===== src/rtl/decoder_pkg.sv =====
// Shared types and the one-hot decode helper for the pipelined register-file write decoder.
// Sized for the widest legal configuration; instances slice down to their own widths.
package decoder_pkg;

  localparam int unsigned MAX_ADDR_W = 6;
  localparam int unsigned MAX_STAGES = 4;
  localparam int unsigned MAX_OUT_W  = 2 ** MAX_ADDR_W;

  typedef struct packed {
    logic                  valid;
    logic [MAX_ADDR_W-1:0] addr;
  } slot_t;

  function automatic logic [MAX_OUT_W-1:0] onehot_f(input logic [MAX_ADDR_W-1:0] addr,
                                                    input logic                  valid);
    logic [MAX_OUT_W-1:0] vec;
    vec = '0;
    if (valid) begin
      vec[addr] = 1'b1;
    end
    return vec;
  endfunction

endpackage


===== src/rtl/pipe_slot.sv =====
// One pipeline slot: a valid bit plus address, loaded from upstream whenever the slot advances.
module pipe_slot
  import decoder_pkg::*;
(
  input  logic  clk_i,
  input  logic  rst_ni,
  input  logic  advance_i,
  input  slot_t up_i,
  output slot_t slot_o
);

  slot_t slot_d, slot_q;

  // The address is only captured with a real request so an idle slot keeps its last value.
  always_comb begin
    slot_d = slot_q;
    if (advance_i) begin
      slot_d.valid = up_i.valid;
      if (up_i.valid) begin
        slot_d.addr = up_i.addr;
      end
    end
  end

  always_ff @(posedge clk_i) begin
    if (!rst_ni) begin
      slot_q <= '0;
    end else begin
      slot_q <= slot_d;
    end
  end

  assign slot_o = slot_q;

endmodule


===== src/rtl/pipelined_decoder.sv =====
// Pipelined binary-to-one-hot write-enable decoder with valid/ready flow control.
// Define ZERO_REG_EN to suppress the enable for the top address (hard-wired zero register).
module pipelined_decoder
  import decoder_pkg::*;
#(
  parameter int unsigned ADDR_W = 5,
  parameter int unsigned STAGES = 2
) (
  input  logic                 clk,
  input  logic                 reset_n,
  input  logic                 in_valid,
  output logic                 in_ready,
  input  logic [ADDR_W-1:0]    in_addr,
  output logic                 out_valid,
  input  logic                 out_ready,
  output logic [ADDR_W-1:0]    out_addr,
  output logic [2**ADDR_W-1:0] out_onehot
);

  localparam int unsigned OutW = 2 ** ADDR_W;

  if (ADDR_W == 0 || ADDR_W > MAX_ADDR_W) begin : g_bad_addr_w
    $error("pipelined_decoder: ADDR_W must be in 1..%0d", MAX_ADDR_W);
  end
  if (STAGES == 0 || STAGES > MAX_STAGES) begin : g_bad_stages
    $error("pipelined_decoder: STAGES must be in 1..%0d", MAX_STAGES);
  end

  slot_t             up   [STAGES];
  slot_t             slot [STAGES];
  logic [STAGES-1:0] advance;
  slot_t             last;
  logic              decode_en;

  // A slot advances if it or any slot downstream of it is empty, or the consumer takes the
  // output; this is what lets bubbles collapse under a stall.
  always_comb begin
    logic carry;
    carry   = out_ready;
    advance = '0;
    for (int i = int'(STAGES) - 1; i >= 0; i--) begin
      carry      = carry | ~slot[i].valid;
      advance[i] = carry;
    end
  end

  for (genvar i = 0; i < STAGES; i++) begin : g_slot
    if (i == 0) begin : g_head
      assign up[i] = {in_valid, MAX_ADDR_W'(in_addr)};
    end else begin : g_body
      assign up[i] = slot[i-1];
    end

    pipe_slot u_slot (
      .clk_i     (clk),
      .rst_ni    (reset_n),
      .advance_i (advance[i]),
      .up_i      (up[i]),
      .slot_o    (slot[i])
    );
  end

  assign last      = slot[STAGES-1];
  assign in_ready  = advance[0];
  assign out_valid = last.valid;
  assign out_addr  = last.addr[ADDR_W-1:0];

`ifdef ZERO_REG_EN
  assign decode_en = last.valid && (last.addr != MAX_ADDR_W'(OutW - 1));
`else
  assign decode_en = last.valid;
`endif

  // Decoded straight from the registered last slot, so no input path reaches the enables.
  assign out_onehot = OutW'(onehot_f(last.addr, decode_en));

  assert property (@(posedge clk) disable iff (!reset_n)
    out_valid && !out_ready |=> out_valid && $stable(out_addr) && $stable(out_onehot));

  assert property (@(posedge clk) disable iff (!reset_n)
    $onehot0(out_onehot) && (out_valid || out_onehot == '0));

endmodule


===== config.mk =====
export PLATFORM = asap7
export DESIGN_NAME = pipelined_decoder
export DESIGN_NICKNAME = d
export VERILOG_FILES = /design/src/rtl/decoder_pkg.sv /design/src/rtl/pipe_slot.sv /design/src/rtl/pipelined_decoder.sv
export SDC_FILE = /design/constraint.sdc
export NUM_CORES = 1
export LEC_CHECK = 0
export ABC_AREA = 1
export BUFFER_PORTS_ARGS = -buffer_cell BUFx2_ASAP7_75t_R
export CORE_ASPECT_RATIO = 1.1
export CORE_MARGIN = 1
export CORE_UTILIZATION = 48
export CORNER = BC
export CTS_BUF_LIST = BUFx4_ASAP7_75t_R BUFx8_ASAP7_75t_R
export CTS_CLUSTER_DIAMETER = 10
export DETAILED_ROUTE_END_ITERATION = 7
export HOLD_SLACK_MARGIN = 12.0
export MAX_ROUTING_LAYER = M5
export PLACE_DENSITY = 0.9
export SLEW_MARGIN = 10
export SYNTH_ARGS = -nofsm -noshare
export SYNTH_HDL_FRONTEND = slang
export SYNTH_SLANG_ARGS = --single-unit

===== constraint.sdc =====
# times in ps, capacitances in fF
create_clock -name clk -period 140 [get_ports clk]
set_input_delay 7 -clock clk [delete_from_list [all_inputs] [get_ports clk]]
set_output_delay 7 -clock clk [all_outputs]
set_load 0.5 [all_outputs]

==> impl_metrics.ini, run 1 <==
[outcome]
status = complete, but fails checks
failing_checks = negative setup slack

[clocking]
cts_tree = built
cts_inserted_buffers = 3
clock_tree.root_cell = BUFx4
worst_setup_hold_path_clk_slew_ps = 12
clock_tree.buffer_depth = 2
cts_htree_levels = 1
clkLatencyLatePin_ps = 36
cts_sinks = 12

[timing]
report.final.hold_viol_count = 0
worst-slew-pin-transition_ps = 62.24
finalCriticalPeriod_ps = 163.5
fmaxAchievable_ghz = 6.117
fin_crit_sh_pct = 116.8
timing.final.ws_setup_ps = -23.49
final_max_slew_viol_count = 0
final.setup.tns_ps = -685.9
fin_skew_ps = 1.090
unrepaired_setup_endpoints_after_global_routing = yes
setup_viol = 33
timing.max_slew.rel_slack_pct = 80.55

[route]
top_signal_layer_used = M5
avgViaCountPerCell = 5.518
m3WireLength_um = 210
vias = 1247
detail_route.wirelength_um = 388
detail_route.wl_per_cell_um = 1.717
m4RoutedLength_um = 47
drt.antenna.violating_nets = 0
first_pass_iters = 2
initial_drc_count = 12
detail_route.drc_violations = 0
detail_route.wirelength.m2_um = 119

[place]
buffer_ports.inserted = 47
hpwl_um = 223.5
dp_slack_ps = 3.275
dp_cells = 194
gp_congestion = 0.5058
dpl_cell_area_um2 = 16.65

[global_route]
wire_length_of_the_first_global_routing_pass_um = 551
via_count_of_the_first_global_routing_pass = 1262
grt_max_degree = 11
groute.usage.overall_pct = 11.61
globalRouteOverflowTotal = 0

[finish]
layout-drive-gt1-share_pct = 79.79
area.growth.synth_to_final_pct = 81.55
finish.cell_count_without_fillers = 226
largest_reg_flops = 12
final-seq-area_um2 = 3.558
antenna_cells_inserted = 0
layout.core_utilization_pct = 90.50
final_nets = 199
layout.filler_cells = 81
final_area_um2 = 21.81
multi_input_comb_area_um2 = 9.710

[yosys]
synthesis.nets = 117
ys_top_cells_by_area = DFFHQNx1, AND2x2, OAI21x1
synth.most_common_cell = AND2x2
yosysSeqAreaShare_pct = 29.13
synth_async_sr_flop_share_pct = 0
synth.cells.most_frequent = AND2x2, INVx1, AND3x1, DFFHQNx1, OAI21x1
yosys_register_bits = 12
synth_area_leader_cell = DFFHQNx1
syn_area_per_cell_um2 = 0.1112
synth_cells = 108
syn_area_um2 = 12.01
yosysTopAreaCellShare_pct = 29.13
synth.distinct_cells = 11
synth-main-ff-cell = DFFHQNx1
yosys_warning_count = 1

[worst_setup_path]
critical-path-top-delay-family = flip-flops
crit_required_ps = 133
worst-path-buf-inv = 2
critical_path.slowest_cell = DFFHQNx2
worst-setup-path-type = reg -> out
critical_path.endpoint_type = primary output
reg2reg_depth = 4
cells_along_the_critical_path = INVx2 -> AND3x4 -> AND2x2 -> BUFx2
timing.critical_path.depth = 4
critical_path.max_fanout = 8
worst-endpoint-arrival_ps = 156
cp_slowest_stage_delay_ps = 50
timing.critical_path.from_type = flop

[floorplanning]
die_height_um = 7.247
initial_core_util_pct = 49.85
fp.dieArea_um2 = 49.06
core_um2 = 24.10
boundaryPins = 48
placement_rows = 19
dieWidth_um = 6.770

[pwr]
power.density_mw_per_mm2 = 16360
leakagePower_nw = 16.10
vdd_ir_drop_max_mv = 6.699

[hold_path]
hold_path_stages = 5
hold_path_class = in -> reg

[flow_run]
max-cap-violations = 0
-- through the flow --
step,power [mW],hold WS (ps)
5_1_grt,0.3676,20.64
3_5_place_dp,0.2262,25.33
2_1_floorplan,0.2064,12.14
6_report,0.3568,20.33
4_1_cts,0.3475,19.13
3_3_place_gp,0.2244,25.03
-- timing repair --
item | in CTS | in global routing
resized for setup | 42 | 15
hold buffers | 19 | 0
setup endpoints to repair | 33 | 38
gates cloned | 0 | 1
setup buffers | 9 | 0
endpoints found under the hold margin | 12 | 0
pin swaps | 8 | 8
-- cells in the final DEF, fill, tap and decap left out --
cell type	synthesis	final
DFFHQNx2	0	4
AND2x4	0	13
AOI21x1	6	7
INVx2	6	5
INVx1	13	12
NOR2x2	6	6
BUFx6f	0	2
OA21x2	2	2
OAI21x1	11	11
BUFx3	1	23
AND3x4	0	12
DFFHQNx1	12	8
AND2x2	38	25
INVx3	0	2
BUFx4	0	3
BUFx2	1	53
-- cells by family (layout without fill, tap and decap cells) --
| family | Yosys count | count (layout) | share of synthesized area (%) |
|---|---|---|---|
| AND/OR/NAND/NOR | 56 | 56 | 43.69 |
| buffers and inverters | 21 | 100 | 8.981 |
| AO/OA/AOI/OAI | 19 | 20 | 18.20 |
| flip-flops | 12 | 12 | 29.13 |
-- where the power goes --
group	total, mW	internal, mW	switching (mW)	leakage, nW
Sequential	0.148	0.141	0.00744	2.10
Combinational	0.117	0.0562	0.0610	13.8
Clock	0.0913	0.0512	0.0401	0.228
Total	0.357	0.248	0.109	16.1
-- final cells by class --
class	count	area share (%)
Inverter	19	4.412
Tap cell	38	5.080
Multi-Input combinational cell	76	44.52
Timing Repair Buffer	78	28.28
Clock buffer	3	1.404
Sequential cell	12	16.31
-- worst reg2reg max path, stage by stage (launching register included) --
cell and delay [ps]:
DFFHQNx2 46, BUFx3 19, OAI21x1 31, BUFx3 26, AOI21x1 8
-- routing by layer --
metal	vias to the layer above	track usage, %
M3	81	21.12
M5	0	2.778
M6	0	-
M2	655	14.91
M7	-	-
M1	496	-
M4	15	4.025
-- worst paths after layout --
check                                                        startpoint  slack [ps]                                 endpoint
worst min register to register  g_slot[0].u_slot.slot_o[2]$_SDFFE_PN0P_          49  g_slot[1].u_slot.slot_o[2]$_SDFFE_PN0P_
worst max register to register  g_slot[1].u_slot.slot_o[6]$_SDFFE_PN0P_           4  g_slot[1].u_slot.slot_o[3]$_SDFFE_PN0P_
worst max-delay path            g_slot[1].u_slot.slot_o[1]$_SDFFE_PN0P_         -23                           out_onehot[14]
worst min-delay path                                            reset_n          20  g_slot[0].u_slot.slot_o[0]$_SDFFE_PN0P_
No activity file was read; power rests on OpenSTA's default activity.
==> inputs of run 2 (changes only) <==
--- a/config.mk
+++ b/config.mk
@@ -7,7 +7,7 @@
 export LEC_CHECK = 0
 export ABC_AREA = 1
 export BUFFER_PORTS_ARGS = -buffer_cell BUFx2_ASAP7_75t_R
-export CORE_ASPECT_RATIO = 1.1
+export CORE_ASPECT_RATIO = 1.4
 export CORE_MARGIN = 1
 export CORE_UTILIZATION = 48
 export CORNER = BC
@@ -17,6 +17,7 @@
 export HOLD_SLACK_MARGIN = 12.0
 export MAX_ROUTING_LAYER = M5
 export PLACE_DENSITY = 0.9
+export SKIP_CTS_REPAIR_TIMING = 1
 export SLEW_MARGIN = 10
 export SYNTH_ARGS = -nofsm -noshare
 export SYNTH_HDL_FRONTEND = slang
==> run 2 against run 1 <==
Against the previous run: the run still ends with negative setup slack unresolved; sequential cell count unchanged; wire length shrank 29%; die area rose by 0.52%; critical path type unchanged; largest power group unchanged.
==> impl_metrics.ini, run 2 (synthesized netlist as in run 1, its figures left out) <==
[floorplanning]
initial_core_util_pct = 50.96
boundaryPins = 48
fp.dieArea_um2 = 49.32
die_height_um = 7.919
placement_rows = 21
core_um2 = 23.58
dieWidth_um = 6.228

[route]
avgViaCountPerCell = 4.878
detail_route.wirelength_um = 274
drt.antenna.violating_nets = 0
vias = 1078
detail_route.wl_per_cell_um = 1.240
initial_drc_count = 15
detail_route.drc_violations = 0
first_pass_iters = 2

[finish]
final_area_um2 = 19.55
largest_reg_flops = 12
layout.core_utilization_pct = 82.93
finish.cell_count_without_fillers = 221
most_frequent_standard_cell_in_the_layout_excluding_fill_and_tap_cells = BUFx2
area.growth.synth_to_final_pct = 62.74
antenna_cells_inserted = 0
layout_common_cells = BUFx2, AND2x2, INVx1, OAI21x1, DFFHQNx1
layout-drive-gt1-share_pct = 74.86
final_nets = 189

[global_route]
groute.usage.overall_pct = 8.262
wire_length_of_the_first_global_routing_pass_um = 404
grt_max_degree = 13
via_count_of_the_first_global_routing_pass = 990
globalRouteOverflowTotal = 0

[place]
dp_slack_ps = 2.032
hpwl_um = 224
dp_cells = 198
dpl_cell_area_um2 = 16.83
gp_congestion = 0.5232
buffer_ports.inserted = 47

[timing]
worst-slew-pin-transition_ps = 59.27
final.setup.tns_ps = -769.6
timing.max_slew.rel_slack_pct = 81.48
setup_viol = 33
unrepaired_setup_endpoints_after_global_routing = yes
worst_hold_slack_ps = 11.26
fin_skew_ps = 1.006
final_max_slew_viol_count = 0
fmaxAchievable_ghz = 6.042
report.final.hold_viol_count = 0
finalCriticalPeriod_ps = 165.5
fin_crit_sh_pct = 118.2
timing.final.ws_setup_ps = -25.51

[worst_setup_path]
timing.critical_path.depth = 4
critical_path.slowest_cell = DFFHQNx2
cells_along_the_critical_path = INVx3 -> AND3x4 -> AND2x2 -> BUFx2
worstSetupStartpoint = g_slot[1].u_slot.slot_o[6]$_SDFFE_PN0P_
reg2reg_depth = 4
critical_path.max_fanout = 8
cp_slowest_stage_delay_ps = 52
worst-setup-path-type = reg -> out
timing.critical_path.from_type = flop
register_to_register_setup_slack_ps = 5
cp-endpoint = out_onehot[31]
worst-path-buf-inv = 2
launch_instance_of_the_worst_register_to_register_path = g_slot[1].u_slot.slot_o[6]$_SDFFE_PN0P_
crit_required_ps = 133
critical_path.endpoint_type = primary output
rr_endpoint = g_slot[0].u_slot.slot_o[2]$_SDFFE_PN0P_
worst-endpoint-arrival_ps = 159
critical-path-top-delay-family = flip-flops

[clocking]
cts_tree = built
clkLatencyLatePin_ps = 36
cts_sinks = 12
cts_htree_levels = 1
worst_setup_hold_path_clk_slew_ps = 12
cts_inserted_buffers = 3
clock_tree.root_cell = BUFx4
clock_tree.buffer_depth = 2

[outcome]
status = complete, but fails checks
failing_checks = negative setup slack

[pwr]
vdd_ir_drop_max_mv = 7.864
leakagePower_nw = 13.37
share_comb_of_total_power_pct = 25.5
intPower_mw = 0.2678
power.share.clock_pct = 34.3
power.share.switching_pct = 27.33
power.density_mw_per_mm2 = 18850
p_seq_share_pct = 40.2
total_power_mw = 0.3686
power.switching_mw = 0.1007

[hold_path]
min-delay-start = reset_n
hold_path_class = in -> reg

[flow_run]
max-cap-violations = 0
run 2: changes by cell type in the layout (fill, tap and decap cells not counted), sizes merged:
cell | before | now
BUF | 81 | 73
AOI21 | 7 | 6
run 2: area by class of cell:
cell class / instances / area (um2)
fillers: 115 / 4.024
clock buffers: 4 / 0.4811
inverters: 19 / 0.9477
flip-flops and latches: 12 / 3.528
repair buffers: 69 / 5.263
well taps: 42 / 1.225
multi-input cells: 75 / 8.106
run 2: metal layers:
metal,vias up,wire (um),track usage [%]
M7,-,0,-
M6,0,0,-
M5,0,12,1.695
M4,14,33,3.291
M2,533,90,11.99
M1,475,-,-
M3,56,137,13.75
run 2: worst register-to-register path, delay by kind of cell, from the launching register on:
kind / cells / stage delay, ps
and+or+nand+nor: 3 / 51
AOI/OAI and AO/OA: 1 / 25
DFF: 1 / 52
run 2: worst min path at each step:
| stage | to | slack, ps | depth (start not counted) |
|---|---|---|---|
| 2_1_floorplan | g_slot[0].u_slot.slot_o[6]$_SDFFE_PN0P_ | 12 | 1 |
| 3_3_place_gp | g_slot[0].u_slot.slot_o[6]$_SDFFE_PN0P_ | 25 | 2 |
| 3_5_place_dp | g_slot[0].u_slot.slot_o[6]$_SDFFE_PN0P_ | 25 | 2 |
| 4_1_cts | g_slot[0].u_slot.slot_o[6]$_SDFFE_PN0P_ | -14 | 2 |
| 5_1_grt | g_slot[1].u_slot.slot_o[0]$_SDFFE_PN0P_ | 13 | 4 |
| 6_report | g_slot[1].u_slot.slot_o[0]$_SDFFE_PN0P_ | 11 | 4 |
run 2: power by group through the flow:
| stage | sequential [mW] | clock [mW] | combinational [mW] |
|---|---|---|---|
| after floorplan | 0.152 | 0 | 0.0543 |
| after global placement | 0.151 | 0 | 0.0741 |
| after detailed placement | 0.151 | 0 | 0.0759 |
| after CTS | 0.148 | 0.128 | 0.0759 |
| after global routing | 0.149 | 0.130 | 0.0980 |
| final | 0.148 | 0.127 | 0.0938 |
==> inputs of run 3 (changes only) <==
--- a/config.mk
+++ b/config.mk
@@ -9,16 +9,18 @@
 export BUFFER_PORTS_ARGS = -buffer_cell BUFx2_ASAP7_75t_R
 export CORE_ASPECT_RATIO = 1.4
 export CORE_MARGIN = 1
-export CORE_UTILIZATION = 48
+export CORE_UTILIZATION = 53
 export CORNER = BC
 export CTS_BUF_LIST = BUFx4_ASAP7_75t_R BUFx8_ASAP7_75t_R
 export CTS_CLUSTER_DIAMETER = 10
 export DETAILED_ROUTE_END_ITERATION = 7
 export HOLD_SLACK_MARGIN = 12.0
 export MAX_ROUTING_LAYER = M5
-export PLACE_DENSITY = 0.9
+export PLACE_DENSITY = 0.89
 export SKIP_CTS_REPAIR_TIMING = 1
 export SLEW_MARGIN = 10
 export SYNTH_ARGS = -nofsm -noshare
 export SYNTH_HDL_FRONTEND = slang
+export SYNTH_HIERARCHICAL = 1
+export SYNTH_MINIMUM_KEEP_SIZE = 0
 export SYNTH_SLANG_ARGS = --single-unit
==> run 3 against run 2 <==
Against the previous run: the run still ends with negative setup slack unresolved; non-clock buffer count up 20; synthesized cell count is 45% higher; critical path type unchanged; first-iteration DRC count decreased by 53%; utilization down 1.3 points; area after synthesis is 66% higher; sequential cell count rose by 2.
==> impl_metrics.ini, run 3 <==
[worst_setup_path]
launch_instance_of_the_worst_register_to_register_path = g_slot[1].u_slot/slot_o[6]$_SDFFE_PN0P_
rr_endpoint = g_slot[0].u_slot/slot_o[5]$_SDFFE_PN0P_
critical-path-top-delay-family = buffers and inverters
crit_required_ps = 133
cp_slowest_stage_delay_ps = 43
register_to_register_setup_slack_ps = -23
timing.critical_path.from_type = flop
worst-path-buf-inv = 3
critical_path.endpoint_type = primary output
reg2reg_depth = 8
cells_along_the_critical_path = INVx2 -> BUFx6f -> AND2x4 -> NAND2x2 -> NOR2x1 -> BUFx3
critical_path.slowest_cell = DFFHQNx1
worst-setup-path-type = reg -> out
worst-endpoint-arrival_ps = 172
critical_path.max_fanout = 5

[hold_path]
min-delay-start = in_addr[0]
hold_path_stages = 5
hold_path_class = in -> reg
holdPathEnd = g_slot[0].u_slot/slot_o[0]$_SDFFE_PN0P_

[finish]
finish.cell_count_without_fillers = 293
layout_common_cells = BUFx3, BUFx2, NOR2x1, AOI21x1, INVx1
layout-drive-gt1-share_pct = 58.09
layout.core_utilization_pct = 81.62
most_frequent_standard_cell_in_the_layout_excluding_fill_and_tap_cells = BUFx3
final_area_um2 = 29.39
final_nets = 251
area.growth.synth_to_final_pct = 47.59
layout.filler_cells = 146
antenna_cells_inserted = 0
largest_reg_flops = 14

[pwr]
leakagePower_nw = 22.58
power.density_mw_per_mm2 = 13650
vdd_ir_drop_max_mv = 4.297
total_power_mw = 0.4011

[clocking]
clkLatencyLatePin_ps = 37
clock_tree.root_cell = BUFx4
cts_tree = built
cts_sinks = 14
worst_setup_hold_path_clk_slew_ps = 13
clock_tree.buffer_depth = 2
cts_inserted_buffers = 3
cts_htree_levels = 1

[yosys]
yosys_register_bits = 14
synth_async_sr_flop_share_pct = 0
ys_top_cells_by_area = DFFHQNx1, AOI21x1, NAND3x1
synth-main-ff-cell = DFFHQNx1
syn_area_per_cell_um2 = 0.1269
yosysSeqAreaShare_pct = 20.50
yosys.area_share.xor_xnor_pct = 0
synth_cells = 157
synth_compound_area_share_pct = 15.08
yosys_warning_count = 34
main_combinational_cell_family_by_area_after_synthesis = simple AND/OR/NAND/NOR gates
synthesized_area_fraction_occupied_by_adder_cells_pct = 0
syn_area_um2 = 19.92
synth.distinct_cells = 21
synth_area_leader_cell = DFFHQNx1
yosysTopAreaCellShare_pct = 20.50
synth-simple-area-share_pct = 45.31
synth.cells.most_frequent = NOR2x1, AOI21x1, INVx1
synthesis.nets = 166
synth.most_common_cell = NOR2x1

[route]
vias = 1463
detail_route.wl_per_cell_um = 1.413
first_pass_iters = 4
detail_route.wirelength_um = 414
initial_drc_count = 7
drt.antenna.violating_nets = 0
avgViaCountPerCell = 4.993
detail_route.drc_violations = 0

[global_route]
grt_max_degree = 15
groute.usage.overall_pct = 7.952
globalRouteOverflowTotal = 0
wire_length_of_the_first_global_routing_pass_um = 538
via_count_of_the_first_global_routing_pass = 1291

[timing]
unrepaired_setup_endpoints_after_global_routing = yes
final.setup.tns_ps = -1322
worst-slew-pin-transition_ps = 60.92
fin_crit_sh_pct = 128.0
report.final.hold_viol_count = 0
setup_viol = 41
timing.max_slew.rel_slack_pct = 80.96
fmaxAchievable_ghz = 5.578
finalCriticalPeriod_ps = 179.3
final_max_slew_viol_count = 0
timing.final.ws_setup_ps = -39.26
fin_skew_ps = 1.235

[floorplanning]
dieWidth_um = 7.180
initial_core_util_pct = 55.30
placement_rows = 26
fp.dieArea_um2 = 66.43
boundaryPins = 48
die_height_um = 9.252
core_um2 = 36.01

[place]
gp_congestion = 0.5621
buffer_ports.inserted = 47
hpwl_um = 284.9
dp_cells = 263
dpl_cell_area_um2 = 24.89

[outcome]
status = complete, but fails checks
failing_checks = negative setup slack

[flow_run]
max-cap-violations = 0
[run 3: layer usage]
layer | track usage [%] | up-vias | wire length, um
M1 | - | 632 | -
M3 | 13.48 | 65 | 247
M4 | 2.296 | 17 | 32
M2 | 11.71 | 749 | 121
M5 | 2.030 | 0 | 13
M7 | - | - | 0
M6 | - | 0 | 0
[run 3: how the worst max path moves through the flow]
stage,cells past startpoint,slack [ps],start,to
2_1_floorplan,9,-39,g_slot[1].u_slot/slot_o[6]$_SDFFE_PN0P_,g_slot[0].u_slot/slot_o[6]$_SDFFE_PN0P_
3_3_place_gp,8,-13,g_slot[1].u_slot/slot_o[6]$_SDFFE_PN0P_,g_slot[0].u_slot/slot_o[5]$_SDFFE_PN0P_
3_5_place_dp,8,-16,g_slot[1].u_slot/slot_o[6]$_SDFFE_PN0P_,g_slot[0].u_slot/slot_o[5]$_SDFFE_PN0P_
4_1_cts,6,-45,g_slot[1].u_slot/slot_o[4]$_SDFFE_PN0P_,out_onehot[18]
5_1_grt,6,-45,g_slot[1].u_slot/slot_o[6]$_SDFFE_PN0P_,out_onehot[29]
6_report,6,-39,g_slot[1].u_slot/slot_o[6]$_SDFFE_PN0P_,out_onehot[31]
[run 3: cells by family (layout without fill, tap and decap cells)]
logic type,after synthesis,in the layout
buffers and inverters,45,129
other,1,1
DFF,14,14
and+or+nand+nor,71,71
AOI/OAI and AO/OA,26,26
[run 3: stage by stage]
step / hold WS (ps) / worst slack [ps]
2_1_floorplan: 7.233 / -38.66
3_3_place_gp: 24.28 / -13.13
3_5_place_dp: 24.38 / -15.53
4_1_cts: -15.83 / -45.04
5_1_grt: 11.78 / -45.08
6_report: 13.03 / -39.26
[run 3: power by group]
part | leakage, nW | total (mW) | internal [mW] | switching [mW]
sequential | 2.28 | 0.163 | 0.158 | 0.00513
combinational | 19.9 | 0.104 | 0.0447 | 0.0596
clock | 0.381 | 0.133 | 0.0831 | 0.0504
total | 22.6 | 0.401 | 0.286 | 0.115
[run 3: tightest hold or removal path, stage by stage]
cell and delay (ps):
BUFx2 10, BUFx2 12, BUFx2 13, NAND3x1 12
AOI21x1 7
[run 3: final cells by class]
class	count	area [um2]	area share (%)
flip-flops and latches	14	4.082	13.89
multi-input cells	97	13.02	44.30
inverters	36	1.997	6.796
clock buffers	4	0.4811	1.637
well taps	52	1.516	5.159
tie cells	1	0.04374	0.1488
repair buffers	89	8.252	28.08
